`src/rtl/mux_sel_sequencer.sv`:
```
// -----------------------------------------------------------------------------
// mux_sel_sequencer
//
// Control stage that sits in front of the source-select 2:1 mux and drives its
// two select qualifiers. The mux passes source b only while sel_b1 & sel_b2 is
// high, otherwise source a.
//
// The block does three things:
//   * debounces the raw switch request (req_b) into a filtered level (req_f),
//   * waits for the downstream consumer to be idle before switching to b,
//   * keeps b selected for a minimum dwell, then releases the selects in stages:
//     sel_b2 drops first and sel_b1 follows HOLD cycles later.
//
// Parameters
//   STABLE    : consecutive samples req_b must hold a new level before req_f
//               follows it (>= 1)
//   MIN_DWELL : minimum number of cycles spent in SEL_B (>= 1)
//   HOLD      : number of cycles spent in DRAIN, with sel_b1 still high (>= 1)
//
// Ports
//   clk        in   single clock, all state updates on its rising edge
//   resetn     in   asynchronous, active-low reset
//   req_b      in   raw request to select source b (level, may glitch)
//   busy       in   consumer busy; blocks a switch into b while high
//   sel_b1     out  first mux select qualifier (registered)
//   sel_b2     out  second mux select qualifier (registered)
//   state      out  FSM state: IDLE_A=0, ARM=1, SEL_B=2, DRAIN=3
//   switch_cnt out  number of completed entries into SEL_B, modulo 256
// -----------------------------------------------------------------------------
module mux_sel_sequencer #(
  parameter int STABLE    = 3,
  parameter int MIN_DWELL = 4,
  parameter int HOLD      = 2
) (
  input  logic       clk,
  input  logic       resetn,
  input  logic       req_b,
  input  logic       busy,
  output logic       sel_b1,
  output logic       sel_b2,
  output logic [1:0] state,
  output logic [7:0] switch_cnt
);

  // Each counter is one bit wider than needed to hold its load value.
  localparam int CNT_W   = $clog2(STABLE) + 1;
  localparam int DWELL_W = $clog2(MIN_DWELL) + 1;
  localparam int HOLD_W  = $clog2(HOLD) + 1;

  localparam logic [CNT_W-1:0]   CNT_LAST   = CNT_W'(STABLE - 1);
  localparam logic [DWELL_W-1:0] DWELL_LOAD = DWELL_W'(MIN_DWELL - 1);
  localparam logic [HOLD_W-1:0]  HOLD_LOAD  = HOLD_W'(HOLD - 1);

  typedef enum logic [1:0] {
    IDLE_A = 2'd0,
    ARM    = 2'd1,
    SEL_B  = 2'd2,
    DRAIN  = 2'd3
  } state_t;

  // ---------------------------------------------------------------------------
  // State registers
  // ---------------------------------------------------------------------------
  logic               req_f_q,      req_f_d;
  logic [CNT_W-1:0]   cnt_q,        cnt_d;
  state_t             state_q,      state_d;
  logic [DWELL_W-1:0] dwell_q,      dwell_d;
  logic [HOLD_W-1:0]  hold_q,       hold_d;
  logic [7:0]         switch_cnt_q, switch_cnt_d;
  logic               sel_b1_q,     sel_b1_d;
  logic               sel_b2_q,     sel_b2_d;

  // ---------------------------------------------------------------------------
  // Debounce filter
  // cnt counts consecutive samples where req_b disagrees with req_f. Any sample
  // that agrees again throws the partial count away, so a glitch shorter than
  // STABLE samples never reaches the FSM.
  // ---------------------------------------------------------------------------
  always_comb begin
    req_f_d = req_f_q;
    cnt_d   = cnt_q;
    if (req_b == req_f_q) begin
      cnt_d = '0;
    end else if (cnt_q == CNT_LAST) begin
      req_f_d = req_b;
      cnt_d   = '0;
    end else begin
      cnt_d = cnt_q + CNT_W'(1);
    end
  end

  // ---------------------------------------------------------------------------
  // Sequencing FSM
  // The FSM looks at req_f_q, i.e. the filtered level before this edge's filter
  // update, which adds one cycle between req_f changing and the FSM reacting.
  // ---------------------------------------------------------------------------
  always_comb begin
    state_d      = state_q;
    dwell_d      = dwell_q;
    hold_d       = hold_q;
    switch_cnt_d = switch_cnt_q;

    case (state_q)
      IDLE_A: begin
        if (req_f_q) begin
          state_d = ARM;
        end
      end

      ARM: begin
        // Abort wins over a simultaneous drop of busy.
        if (!req_f_q) begin
          state_d = IDLE_A;
        end else if (!busy) begin
          state_d      = SEL_B;
          dwell_d      = DWELL_LOAD;
          switch_cnt_d = switch_cnt_q + 8'd1;
        end
      end

      SEL_B: begin
        // busy is deliberately ignored here: once on b we only leave on a
        // filtered request drop after the dwell has expired.
        if ((dwell_q == '0) && !req_f_q) begin
          state_d = DRAIN;
          hold_d  = HOLD_LOAD;
        end else if (dwell_q != '0) begin
          dwell_d = dwell_q - DWELL_W'(1);
        end
      end

      DRAIN: begin
        // Fixed-length release; a returning request only re-arms from IDLE_A.
        if (hold_q == '0) begin
          state_d = IDLE_A;
        end else begin
          hold_d = hold_q - HOLD_W'(1);
        end
      end

      default: begin
        state_d = IDLE_A;
      end
    endcase
  end

  // Selects are decoded from the next state so that, once registered, they
  // line up exactly with the registered state (Moore, no input-to-output path).
  always_comb begin
    sel_b1_d = (state_d != IDLE_A);
    sel_b2_d = (state_d == SEL_B);
  end

  // ---------------------------------------------------------------------------
  // All flops. Reset is asynchronous so the mux falls back to source a at once,
  // even mid-SEL_B and without a running clock.
  // ---------------------------------------------------------------------------
  always_ff @(posedge clk or negedge resetn) begin
    if (!resetn) begin
      req_f_q      <= 1'b0;
      cnt_q        <= '0;
      state_q      <= IDLE_A;
      dwell_q      <= '0;
      hold_q       <= '0;
      switch_cnt_q <= 8'd0;
      sel_b1_q     <= 1'b0;
      sel_b2_q     <= 1'b0;
    end else begin
      req_f_q      <= req_f_d;
      cnt_q        <= cnt_d;
      state_q      <= state_d;
      dwell_q      <= dwell_d;
      hold_q       <= hold_d;
      switch_cnt_q <= switch_cnt_d;
      sel_b1_q     <= sel_b1_d;
      sel_b2_q     <= sel_b2_d;
    end
  end

  assign sel_b1     = sel_b1_q;
  assign sel_b2     = sel_b2_q;
  assign state      = state_q;
  assign switch_cnt = switch_cnt_q;

endmodule

```
`config.mk`:
```
export PLATFORM = ihp-sg13g2
export DESIGN_NAME = mux_sel_sequencer
export DESIGN_NICKNAME = d
export VERILOG_FILES = /design/src/rtl/mux_sel_sequencer.sv
export SDC_FILE = /design/constraint.sdc
export NUM_CORES = 1
export LEC_CHECK = 0
export BUFFER_PORTS_ARGS = -buffer_cell sg13g2_buf_2
export CAP_MARGIN = 20
export CORE_MARGIN = 17
export CORE_UTILIZATION = 30
export CTS_CLUSTER_SIZE = 5
export DETAILED_ROUTE_END_ITERATION = 10
export SLEW_MARGIN = 20
export SYNTH_ARGS = -nofsm -noshare
export SYNTH_HDL_FRONTEND = slang
export SYNTH_SLANG_ARGS = --single-unit
```
`constraint.sdc`:
```
create_clock -name clk -period 1.7 [get_ports clk]
set_clock_uncertainty 0.1 [all_clocks]
set_input_delay 0.34 -clock clk [delete_from_list [all_inputs] [get_ports clk]]
set_output_delay 0.34 -clock clk [all_outputs]
set_load 0.1 [all_outputs]
```
# Word-level counts from Yosys, hierarchy flattened
# Cells that the tools add are included.
[classes]
add_sub_neg = 4
eq_ne = 12
muxes = 16
bitwise_logic = 2
reduce_logical = 13
[ops]
columns = ["cell", "count"]
rows = [
  ["$mux 3", 6],
  ["$mux 2", 7],
  ["$ne 2x2->1 const B", 6],
  ["$add 8x1->8 const B", 1],
  ["$pmux 2 s4", 1],
  ["$eq 2x2->1 const B", 3],
  ["$pmux 3 s2", 1],
  ["$reduce_and 3->1", 2],
  ["$reduce_bool 2->1", 3],
  ["$reduce_and 5->1", 1],
  ["$logic_not 2->1", 2],
  ["$pmux 2 s2", 1],
  ["$add 3x1->3 const B", 1],
  ["$eq 3x2->1 const B", 1],
  ["$logic_not 3->1", 1],
  ["$reduce_bool 3->1", 1],
  ["$sub 3x1->3 const B", 1],
  ["$eq 2x1->1 const B", 1],
  ["$not 1->1", 2],
  ["$reduce_and 2->1", 1],
  ["$sub 2x1->2 const B", 1],
  ["$eq 1x1->1", 1],
  ["$logic_and 1x1->1", 1],
  ["$logic_not 1->1", 1],
]
[word_totals]
regBits = 21
inputBits = 4
output_inout_bits = 12
word_cells = 55

# Logic depth before layout (Yosys ltp)
# Gate-level depths: netlist of run 1.
[logic_depth]
depth_word = 5
ltp_mapped = 4
ltp_nobuf = 4

# Worst setup path before layout of run 1
# Ideal clock, no wire load.
[synth_timing]
path_kind = "reg-to-reg"
from = "register switch_cnt_q[0], in the netlist switch_cnt[0]"
to = "register switch_cnt_q[7], in the netlist switch_cnt[7]"
setup_ns = 0.137
arrival_time_ns = 1.073
t_required_ns = 1.463
path_slack_ns = 0.389
path_stages_with_launch = 5
cell_sequence = "dfrbpq_1 nand3_1 nor3_2 nand4_1 xnor2_1"
[synth_via]
elab_chain_len = 1
[synth_rtl]
columns = ["element", "line_no", "source"]
rows = [
  ["start: declaration", "69", "logic [7:0] switch_cnt_q, switch_cnt_d;"],
  ["start signal: assignment", "174", "switch_cnt_q <= switch_cnt_d;"],
  ["$add 8x1->8", "117", "switch_cnt_d = switch_cnt_q + 8'd1;"],
]
# Every way passes these cells.
# A chain may end at the register's enable or synchronous reset.

# Final worst setup path of run 1
[layout_timing]
from = "register state_q[0], in the netlist state[0]"
to = "output state[0]"
[layout_lines]
columns = ["element", "line_no", "source"]
rows = [
  ["start: declaration", "66", "state_t state_q, state_d;"],
  ["start signal: assignment", "171", "state_q <= state_d;"],
  ["end: declaration", "41", "output logic [1:0] state,"],
]
# No word-level cell between the ends.

==> summary.txt, run 1 <==
Run status
  • Status: finished, final reports clean

Layout
  • Nets@finish: roughly 110
  • # fillers: about 330
  • Area of the multi-input gates: 597 um^2
  • Finished Cell Area: 1880 um^2
  • Fraction of layout cells with a size suffix above 1: 22.2%
  • N_diodes: 0
  • Register Area: about 1000 um^2
  • Non-Filler Instances: about 110
  • Synth-to-Final Area Change: 15.1%
  • Fin util: 35.7%

Floorplanning
  • DIE AREA: approximately 12,000 um^2
  • Tap Cells: 0
  • Die height: between 100 and 150 um
  • # IOs: 16
  • Chip width: 108 um
  • Initial core utilization: approximately 31%
  • Row cnt: 19
  • Total core area: 5270 um^2

Synth
  • Synth unique cells: 20
  • Post-Syn Area: between 1500 and 2000 um^2
  • Synth Flop Type: dfrbpq_1
  • Synth area leader: dfrbpq_1
  • Syn. warnings: 1
  • Synth top area cells: dfrbpq_1 63%, xnor2_1 7.1%, nand2_1 4.9%
  • Top cell type's share of synthesized area: between 60 and 70%
  • Synth Net Count: 86
  • Most numerous cell in the Yosys netlist: dfrbpq_1
  • Synthesized flop and latch total: 21
  • Avg Cell Area, Syn: approximately 20 um^2
  • Gate Count Post-Synth: 82
  • Top cells by count, synth: 21 x dfrbpq_1, 11 x nand2_1, 8 x xnor2_1
  • Sequential fraction of the synthesis area: between 60% and 70%

Setup path
  • CP required: roughly 1.3 ns
  • Worst path bufs/invs: 1
  • Max stage delay on crit path: roughly 0.24 ns
  • CP endpoint kind: output port
  • Worst path cell trace: buf_2
  • Worst path top cell family by delay: flip-flops
  • Slowest stage cell, crit path: dfrbpq_1
  • R2r startpoint: state[0]
  • Worst reg2reg path depth: 4
  • CP Launch Type: register
  • Reg-to-reg setup timing slack: ~0.65 ns
  • Worst setup path class: reg -> out
  • Crit path max fanout: 5
  • CP arrival: 0.67 ns
  • Worst r2r dst: hold_q[0]

Worst hold path
  • Hold WC Path Type: reg -> reg
  • WHS Path Cells: 2
  • Worst Hold Launch: hold_q[1]
  • Worst hold endpoint: hold_q[1]

Clock tree
  • Clock-pin slew on the worst setup and hold paths: about 0.04 ns
  • Post-CTS Resized: 0
  • Clock Latency Late Sink: ~0.19 ns
  • Root Buffer: buf_4
  • CTS Buffer Depth: 2
  • TritonCTS clock tree: built
  • H-tree depth: 2
  • Num CTS Buffers: 5
  • Sink Count: 21
  • Post-CTS setup buffer count: 0
  • Hold buffers post-CTS: 0

Global route
  • Largest net degree at the start of global routing: 9
  • Vias in the first global route: between 600 and 700
  • Total gr overflow: 0
  • First-pass GRT wire length: slightly below 4000 um
  • GRT Overall Usage: under 10%
  • Antenna violations before repair: 0

Detailed routing
  • Total number of vias: between 500 and 600
  • DR WL Metal3: approximately 1200 um
  • Metal4 Wirelength: 7 um
  • DRC errors left: 0
  • WL/cell: 22.1 um
  • Total wire length: 2380 um
  • WL Metal2: between 1000 and 1500 um
  • Drt via density: approximately 5.5
  • Drt pass-1 iters: 4
  • Routed Antenna Nets: 0
  • DRT iter0 DRCs: 53

Run
  • MaxCap Viol Count: 0

STA
  • Tmin final: 1.11 ns
  • Rel. slew slack: between 90% and 100%
  • Endpoints failing setup: 0
  • Slew @ Worst Pin: ~0.23 ns
  • Hold Slack: between 0.15 and 0.2 ns
  • Unrepaired setup endpoints after global routing: no
  • Final Slew Violations: 0
  • Final hold violations: 0
  • Final period util: 65.3%
  • Max-fanout violation count: 0
  • Fmax: 901 MHz
  • Post-route setup slack: roughly 0.59 ns
  • Setup TNS: 0 ns

Place
  • HPWL Detailed: 1820 um
  • Placed insts: 100
  • Setup WS pre-CTS: 0.501 ns
  • I/O Buffers: 15
  • Area post-placement: between 1500 and 2000 um^2
  • Final estimated routing congestion in global placement: between 0.4 and 0.5

Power
  • Tot Pwr: roughly 1.8 mW
  • VDD IR-drop max: between 5 and 6 mV
  • Leakage: about 220 nW
  • Power Density: roughly 950 nW/um^2
[cell families (layout without fill, tap and decap cells)]
kind of cell	Yosys count	in the layout	share of synthesized area, %
and+or+nand+nor	41	41	22.5
buffers and inverters	2	28	0.665
xor gates and xnor gates	10	10	8.87
AOI/OAI and AO/OA	7	7	3.99
DFF	21	21	62.9
muxes	1	1	1.11
[sequential cells by signal (all words and copies together), names as in the netlist]
| signal | cells |
|---|---|
| sel_b2 | 1 |
| hold_q | 2 |
| sel_b1 | 1 |
| cnt_q | 3 |
| req_f_q | 1 |
| dwell_q | 3 |
| state | 2 |
| switch_cnt | 8 |
[worst register-to-register path, stage by stage, from the launching register on]
cell and delay (ns):
dfrbpq_1 0.22, nand2b_1 0.17, nor3_1 0.23, nand2_1 0.13, a22oi_1 0.08
[worst max path at each step]
stage,start,to,depth (start not counted)
floorplan,switch_cnt[0],switch_cnt[7],4
global placement,busy,switch_cnt[7],5
detailed placement,busy,switch_cnt[7],5
CTS,state[0],state[0],1
global route,state[0],state[0],1
finish,state[0],state[0],1
[area by class of cell]
cell class	instances	area share (%)
clock buffer	5	3.85
clock inverter	3	0.867
inverter	2	0.578
multi-input combinational	59	31.7
sequential	21	54.6
timing repair buffer	18	8.38
[cells in the final DEF, fill, tap and decap left out, types with 2 or more instances in the layout]
cell type  netlist  layout
dfrbpq_1        21      21
buf_2            0      15
nand2_1         11      11
xnor2_1          8       8
nand2b_1         5       5
nor2_1           5       5
nand3_1          5       5
inv_1            2       5
buf_4            0       5
nor3_1           4       4
a21oi_1          3       3
and2_1           3       3
o21ai_1          3       3
buf_1            0       3
nor2b_1          2       2
nand2b_2         2       2
xor2_1           2       2
[where the power goes]
group / internal, mW / total [mW] / switching (mW)
combinational: 0.165 / 0.573 / 0.408
clock: 0.113 / 0.221 / 0.108
sequential: 0.899 / 0.995 / 0.0961
total: 1.18 / 1.79 / 0.612
[layer usage]
layer	vias up	GRT usage (%)	part of all wire, %
Metal1	340	-	-
Metal3	2	5.17	50
Metal4	0	0	0.29
Metal5	-	0	0
Metal2	251	8.18	50
No activity file was read; power rests on OpenSTA's default activity.
==> run 2, diff against run 1 <==
==> constraint.sdc (replaced) <==
create_clock -name clk -period 1 [get_ports clk]
set_clock_uncertainty 0.1 [all_clocks]
set_input_delay 0.2 -clock clk [delete_from_list [all_inputs] [get_ports clk]]
set_output_delay 0.2 -clock clk [all_outputs]
set_load 0.1 [all_outputs]
==> run 2 against run 1 <==
  * First-iteration DRC count down 66%
  * Largest cell class unchanged
  * Core utilization grew 2.1 points
  * Wire length up 9.9%
  * Design area up 5.9%
  * Critical endpoint is now switch_cnt[7]
  * Via count increased by 7.8%
  * Non-clock buffer count is 7 higher
  * Die area did not move
==> summary.txt, run 2 (synthesis gave the netlist of run 1 again) <==
Run status
  • Status: finished, final reports clean

Setup path
  • Worst reg2reg path depth: 4
  • CP Launch Type: register
  • CP arrival: approximately 0.94 ns
  • CP required: 0.97 ns
  • CP endpoint kind: register
  • Worst setup path class: reg -> reg
  • Crit path max fanout: 5

STA
  • Rel. slew slack: slightly above 90%
  • Max-fanout violation count: 0
  • Setup TNS: 0 ns
  • Final Slew Violations: 0
  • Unrepaired setup endpoints after global routing: yes
  • Final hold violations: 0
  • Slew @ Worst Pin: roughly 0.22 ns
  • Tmin final: between 0.9 and 1 ns
  • Endpoints failing setup: 0
  • Fmax: 1040 MHz
  • Post-route setup slack: approximately 0.034 ns
  • Final period util: 96.6%

Worst hold path
  • WHS Path Cells: 2
  • Hold WC Path Type: in -> reg

Layout
  • Synth-to-Final Area Change: 21.8%
  • N_diodes: 0
  • Most frequent cells in the layout: 15 x dfrbpq_1, 15 x buf_2, 9 x nand2_1
  • Fraction of layout cells with a size suffix above 1: between 30 and 40%
  • Nets@finish: 118
  • Max FFs per register: 8
  • Fin util: between 30% and 40%

Floorplanning
  • Chip width: 108 um
  • Die height: around 110 um
  • DIE AREA: 11,600 um^2
  • # IOs: 16
  • Initial core utilization: a little under a third
  • Total core area: 5270 um^2
  • Row cnt: 19
  • Tap Cells: 0

Power
  • Sw frac: 33.9%
  • Comb power frac: a little over a third
  • Clock power frac: 11.9%
  • Seq pwr share: 52.9%
  • Power Density: 1590 nW/um^2
  • Tot Pwr: about 3.2 mW
  • Sw Pwr: between 1 and 1.5 mW
  • VDD IR-drop max: ~5.6 mV
  • Leakage: around 210 nW
  • Internal power: 2.10 mW

Detailed routing
  • DRC errors left: 0
  • Routed Antenna Nets: 0
  • Total number of vias: about 640
  • WL/cell: ~23 um
  • WL Metal2: about 1400 um
  • Drt via density: approximately 5.6
  • DR WL Metal3: 1230 um
  • Drt pass-1 iters: 4
  • DRT iter0 DRCs: 18
  • Metal4 Wirelength: 15 um
  • Total wire length: about 2600 um

Clock tree
  • TritonCTS clock tree: built
  • Hold buffers post-CTS: 0
  • CTS Buffer Depth: 2
  • Root Buffer: buf_4
  • Clock Latency Late Sink: roughly 0.19 ns
  • Clock-pin slew on the worst setup and hold paths: ~0.040 ns
  • H-tree depth: 2
  • Num CTS Buffers: 5
  • Sink Count: 21

Global route
  • GRT Overall Usage: 3.45%
  • GRT Metal4 Usage: 0%
  • Grt Metal3 use: under 10%
  • GRT Max-Usage Layer: Metal2
  • Metal2 GRT Util: under 10%
  • First-pass GRT wire length: around 4100 um
  • Total gr overflow: 0
  • Vias in the first global route: 653
  • Antenna violations before repair: 0
  • Largest net degree at the start of global routing: 9

Place
  • Final estimated routing congestion in global placement: 0.452
  • I/O Buffers: 15
  • Setup WS pre-CTS: -0.0307 ns
  • HPWL Detailed: approximately 2000 um

Run
  • MaxCap Viol Count: 0
## run 2: changes by cell type in the layout (fill, tap and decap cells not counted), sizes merged
cell,change
buf,+7
## run 2: layer usage
metal / share of wire [%] / up-vias
Metal4: 0.57 / 0
Metal5: 0 / -
Metal2: 53 / 278
Metal3: 47 / 4
Metal1: - / 357
## run 2: stage by stage
step                      cell area [um^2]  hold WS [ns]  instances
after floorplan                       1660         0.165         82
after global placement                1860         0.173        105
after detailed placement              1860         0.177        105
after CTS                             1950         0.112        113
after global routing                  1990         0.107        115
final                                 1990         0.117        115
## run 2: layout make-up
| class | instances | area, um^2 |
|---|---|---|
| Clock buffer | 5 | 72.6 |
| Clock inverter | 3 | 16.3 |
| Fill cell | 346 | 3280 |
| Inverter | 2 | 10.9 |
| Multi-Input combinational cell | 59 | 615 |
| Sequential cell | 21 | 1040 |
| Timing Repair Buffer | 25 | 240 |
## run 2: worst max-delay path: stages, from the launching register on
cell and delay [ns]:
dfrbpq_2 0.20, nand2b_2 0.15, nor3_2 0.13, nand4_1 0.16
xnor2_1 0.13
## run 2: power groups by stage
stage	registers [mW]	logic [mW]	clock network, mW
3_3_place_gp	1.70	1.03	0
2_1_floorplan	2.17	0.328	0
5_1_grt	1.71	1.20	0.421
3_5_place_dp	1.72	1.04	0
4_1_cts	1.70	1.06	0.393
6_report	1.68	1.12	0.378
## run 2: final timing paths
path                                     from       endpoint  slack, ns
worst max-delay path                 state[1]  switch_cnt[7]       0.03
worst max register to register       state[1]  switch_cnt[7]       0.03
min in group asynchronous              resetn        req_f_q       0.14
worst min-delay path                    req_b        req_f_q       0.12
worst min register to register  switch_cnt[7]  switch_cnt[7]       0.19
max in group asynchronous              resetn  switch_cnt[6]       0.45
## run 2: timing repair
item / 4_1_cts / 5_1_grt
pin swaps: 0 / 2
hold endpoints to repair: 0 / 0
gates resized for setup: 1 / 6
setup buffers: 0 / 2
setup endpoints to repair: 1 / 6
==> run 3, diff against run 2 <==
==> constraint.sdc (replaced) <==
create_clock -name clk -period 1 [get_ports clk]
set_clock_uncertainty 0.1 [all_clocks]
set_input_delay 0.05 -clock clk [delete_from_list [all_inputs] [get_ports clk]]
set_output_delay 0.05 -clock clk [all_outputs]
set_load 0.1 [all_outputs]
==> run 3 against run 2 <==
  * Final cell count up 2.6%
  * Largest cell class unchanged
  * Worst hold slack worse by 0.11 ns
  * Flip-flop and latch count unchanged
  * Critical endpoint is now switch_cnt[5]
  * Global-route usage about the same
  * Core utilization about the same
==> summary.txt, run 3 (synthesis gave the netlist of run 1 again) <==
Clock tree
  • Num CTS Buffers: 5
  • H-tree depth: 2
  • CTS Buffer Depth: 2
  • Sink Count: 21
  • Clock Latency Late Sink: ~0.19 ns
  • Root Buffer: buf_4
  • TritonCTS clock tree: built
  • Clock-pin slew on the worst setup and hold paths: about 0.040 ns

Layout
  • Most common cell after layout, fill and taps aside: buf_2
  • # fillers: ~340
  • Nets@finish: 121
  • Max FFs per register: 8
  • Non-Filler Instances: roughly 120
  • Finished Cell Area: about 2000 um^2
  • Most frequent cells in the layout: 18 x buf_2, 15 x dfrbpq_1, 10 x nand2_1
  • Synth-to-Final Area Change: 22.0%
  • Fin util: between 30% and 40%
  • N_diodes: 0
  • Fraction of layout cells with a size suffix above 1: between 30 and 40%
  • Register Area: around 1000 um^2
  • Area of the multi-input gates: around 610 um^2

Power
  • Leakage: between 200 and 250 nW
  • VDD IR-drop max: 6.75 mV
  • Power Density: roughly 1600 nW/um^2

Setup path
  • Worst reg2reg path depth: 5
  • CP endpoint kind: register
  • Crit path max fanout: 5
  • Worst setup path class: reg -> reg
  • Worst path cell trace: nand2b_2, nor3_2, buf_2, nand2_1, xnor2_1
  • Max stage delay on crit path: 0.20 ns
  • Reg-to-reg setup timing slack: 0.05 ns
  • CP arrival: a little over 0.9 ns
  • Slowest stage cell, crit path: dfrbpq_2
  • Levels on crit path: 5
  • CP required: 0.98 ns
  • Worst path top cell family by delay: simple AND/OR/NAND/NOR gates
  • CP Launch Type: register
  • Worst path bufs/invs: 1

Detailed routing
  • Total number of vias: about 640
  • Routed Antenna Nets: 0
  • WL/cell: 22.4 um
  • DRT iter0 DRCs: 44
  • DRC errors left: 0
  • Drt pass-1 iters: 4
  • WL Metal2: approximately 1400 um
  • Total wire length: approximately 2600 um
  • Metal4 Wirelength: 0 um
  • Drt via density: between 5 and 6
  • DR WL Metal3: 1240 um

Global route
  • First-pass GRT wire length: 4140 um
  • Largest net degree at the start of global routing: 9
  • GRT Overall Usage: ~3.5%
  • Antenna violations before repair: 0
  • Total gr overflow: 0
  • Vias in the first global route: 670

Run status
  • Status: finished, final reports clean

STA
  • Final period util: a little over nine tenths
  • Rel. slew slack: 91.2%
  • Tmin final: 0.950 ns
  • Fmax: 1050 MHz
  • Endpoints failing setup: 0
  • Final hold violations: 0
  • Max-fanout violation count: 0
  • Slew @ Worst Pin: roughly 0.22 ns
  • Final Slew Violations: 0

Floorplanning
  • Die height: between 100 and 150 um
  • # IOs: 16
  • Total core area: between 5000 and 6000 um^2
  • Chip width: 108 um
  • DIE AREA: approximately 12,000 um^2
  • Row cnt: 19
  • Tap Cells: 0
  • Initial core utilization: 31.0%

Place
  • Placed insts: around 110
  • I/O Buffers: 15
  • Area post-placement: around 1900 um^2
  • Final estimated routing congestion in global placement: 0.452
  • HPWL Detailed: between 1500 and 2000 um

Worst hold path
  • Hold WC Path Type: in -> async

Run
  • MaxCap Viol Count: 0
## run 3: changes by cell type in the layout (fill, tap and decap cells not counted), sizes merged
cell / delta
buf: +2
dlygate4sd3: +1
## run 3: area by class of cell
type | count | area share (%)
inverter | 2 | 0.545
sequential | 21 | 52.1
timing repair buffer | 28 | 12.3
clock inverter | 3 | 0.818
multi-input combinational | 59 | 30.6
clock buffer | 5 | 3.64
## run 3: routing by layer
metal | track usage, % | up-vias | share of wire, %
Metal5 | 0 | - | 0
Metal4 | 0 | 0 | 0
Metal3 | 5.21 | 0 | 47
Metal2 | 9.16 | 280 | 53
Metal1 | - | 361 | -
## run 3: per-stage QoR
| stage | total power, mW | hold slack [ns] | TNS (ns) | setup WS (ns) |
|---|---|---|---|---|
| after global routing | 3.32 | 0.000929 | -0.0159 | -0.00813 |
| after floorplan | 2.50 | 0.0470 | -0.376 | -0.139 |
| after CTS | 3.17 | 0.00298 | 0 | 0.0268 |
| final | 3.17 | 0.00363 | 0 | 0.0497 |
| after detailed placement | 2.77 | 0.163 | 0 | 0.0365 |
| after global placement | 2.75 | 0.159 | 0 | 0.0358 |
## run 3: worst paths after layout
check | start | to
max | state[1] | switch_cnt[5]
min reg2reg | switch_cnt[7] | switch_cnt[7]
min in group clk | busy | state[0]
max reg2reg | state[1] | switch_cnt[5]
min | resetn | cnt_q[0]
max in group asynchronous | resetn | switch_cnt[6]
## run 3: repair_timing
action                                  in CTS  in global routing
endpoints found under the setup margin       0                  3
resized for setup                            0                  2
hold endpoints to repair                     3                  0
hold buffers                                 1                  0
setup buffers                                0                  4
## run 3: where the power goes
part | internal, mW | switching [mW]
combinational | 0.337 | 0.761
clock | 0.193 | 0.192
sequential | 1.55 | 0.136
## run 3: worst reg2reg max path, stage by stage (launching register included)
cell	delay, ns
dfrbpq_2	0.20
nand2b_2	0.13
nor3_2	0.13
buf_2	0.13
nand2_1	0.06
xnor2_1	0.09
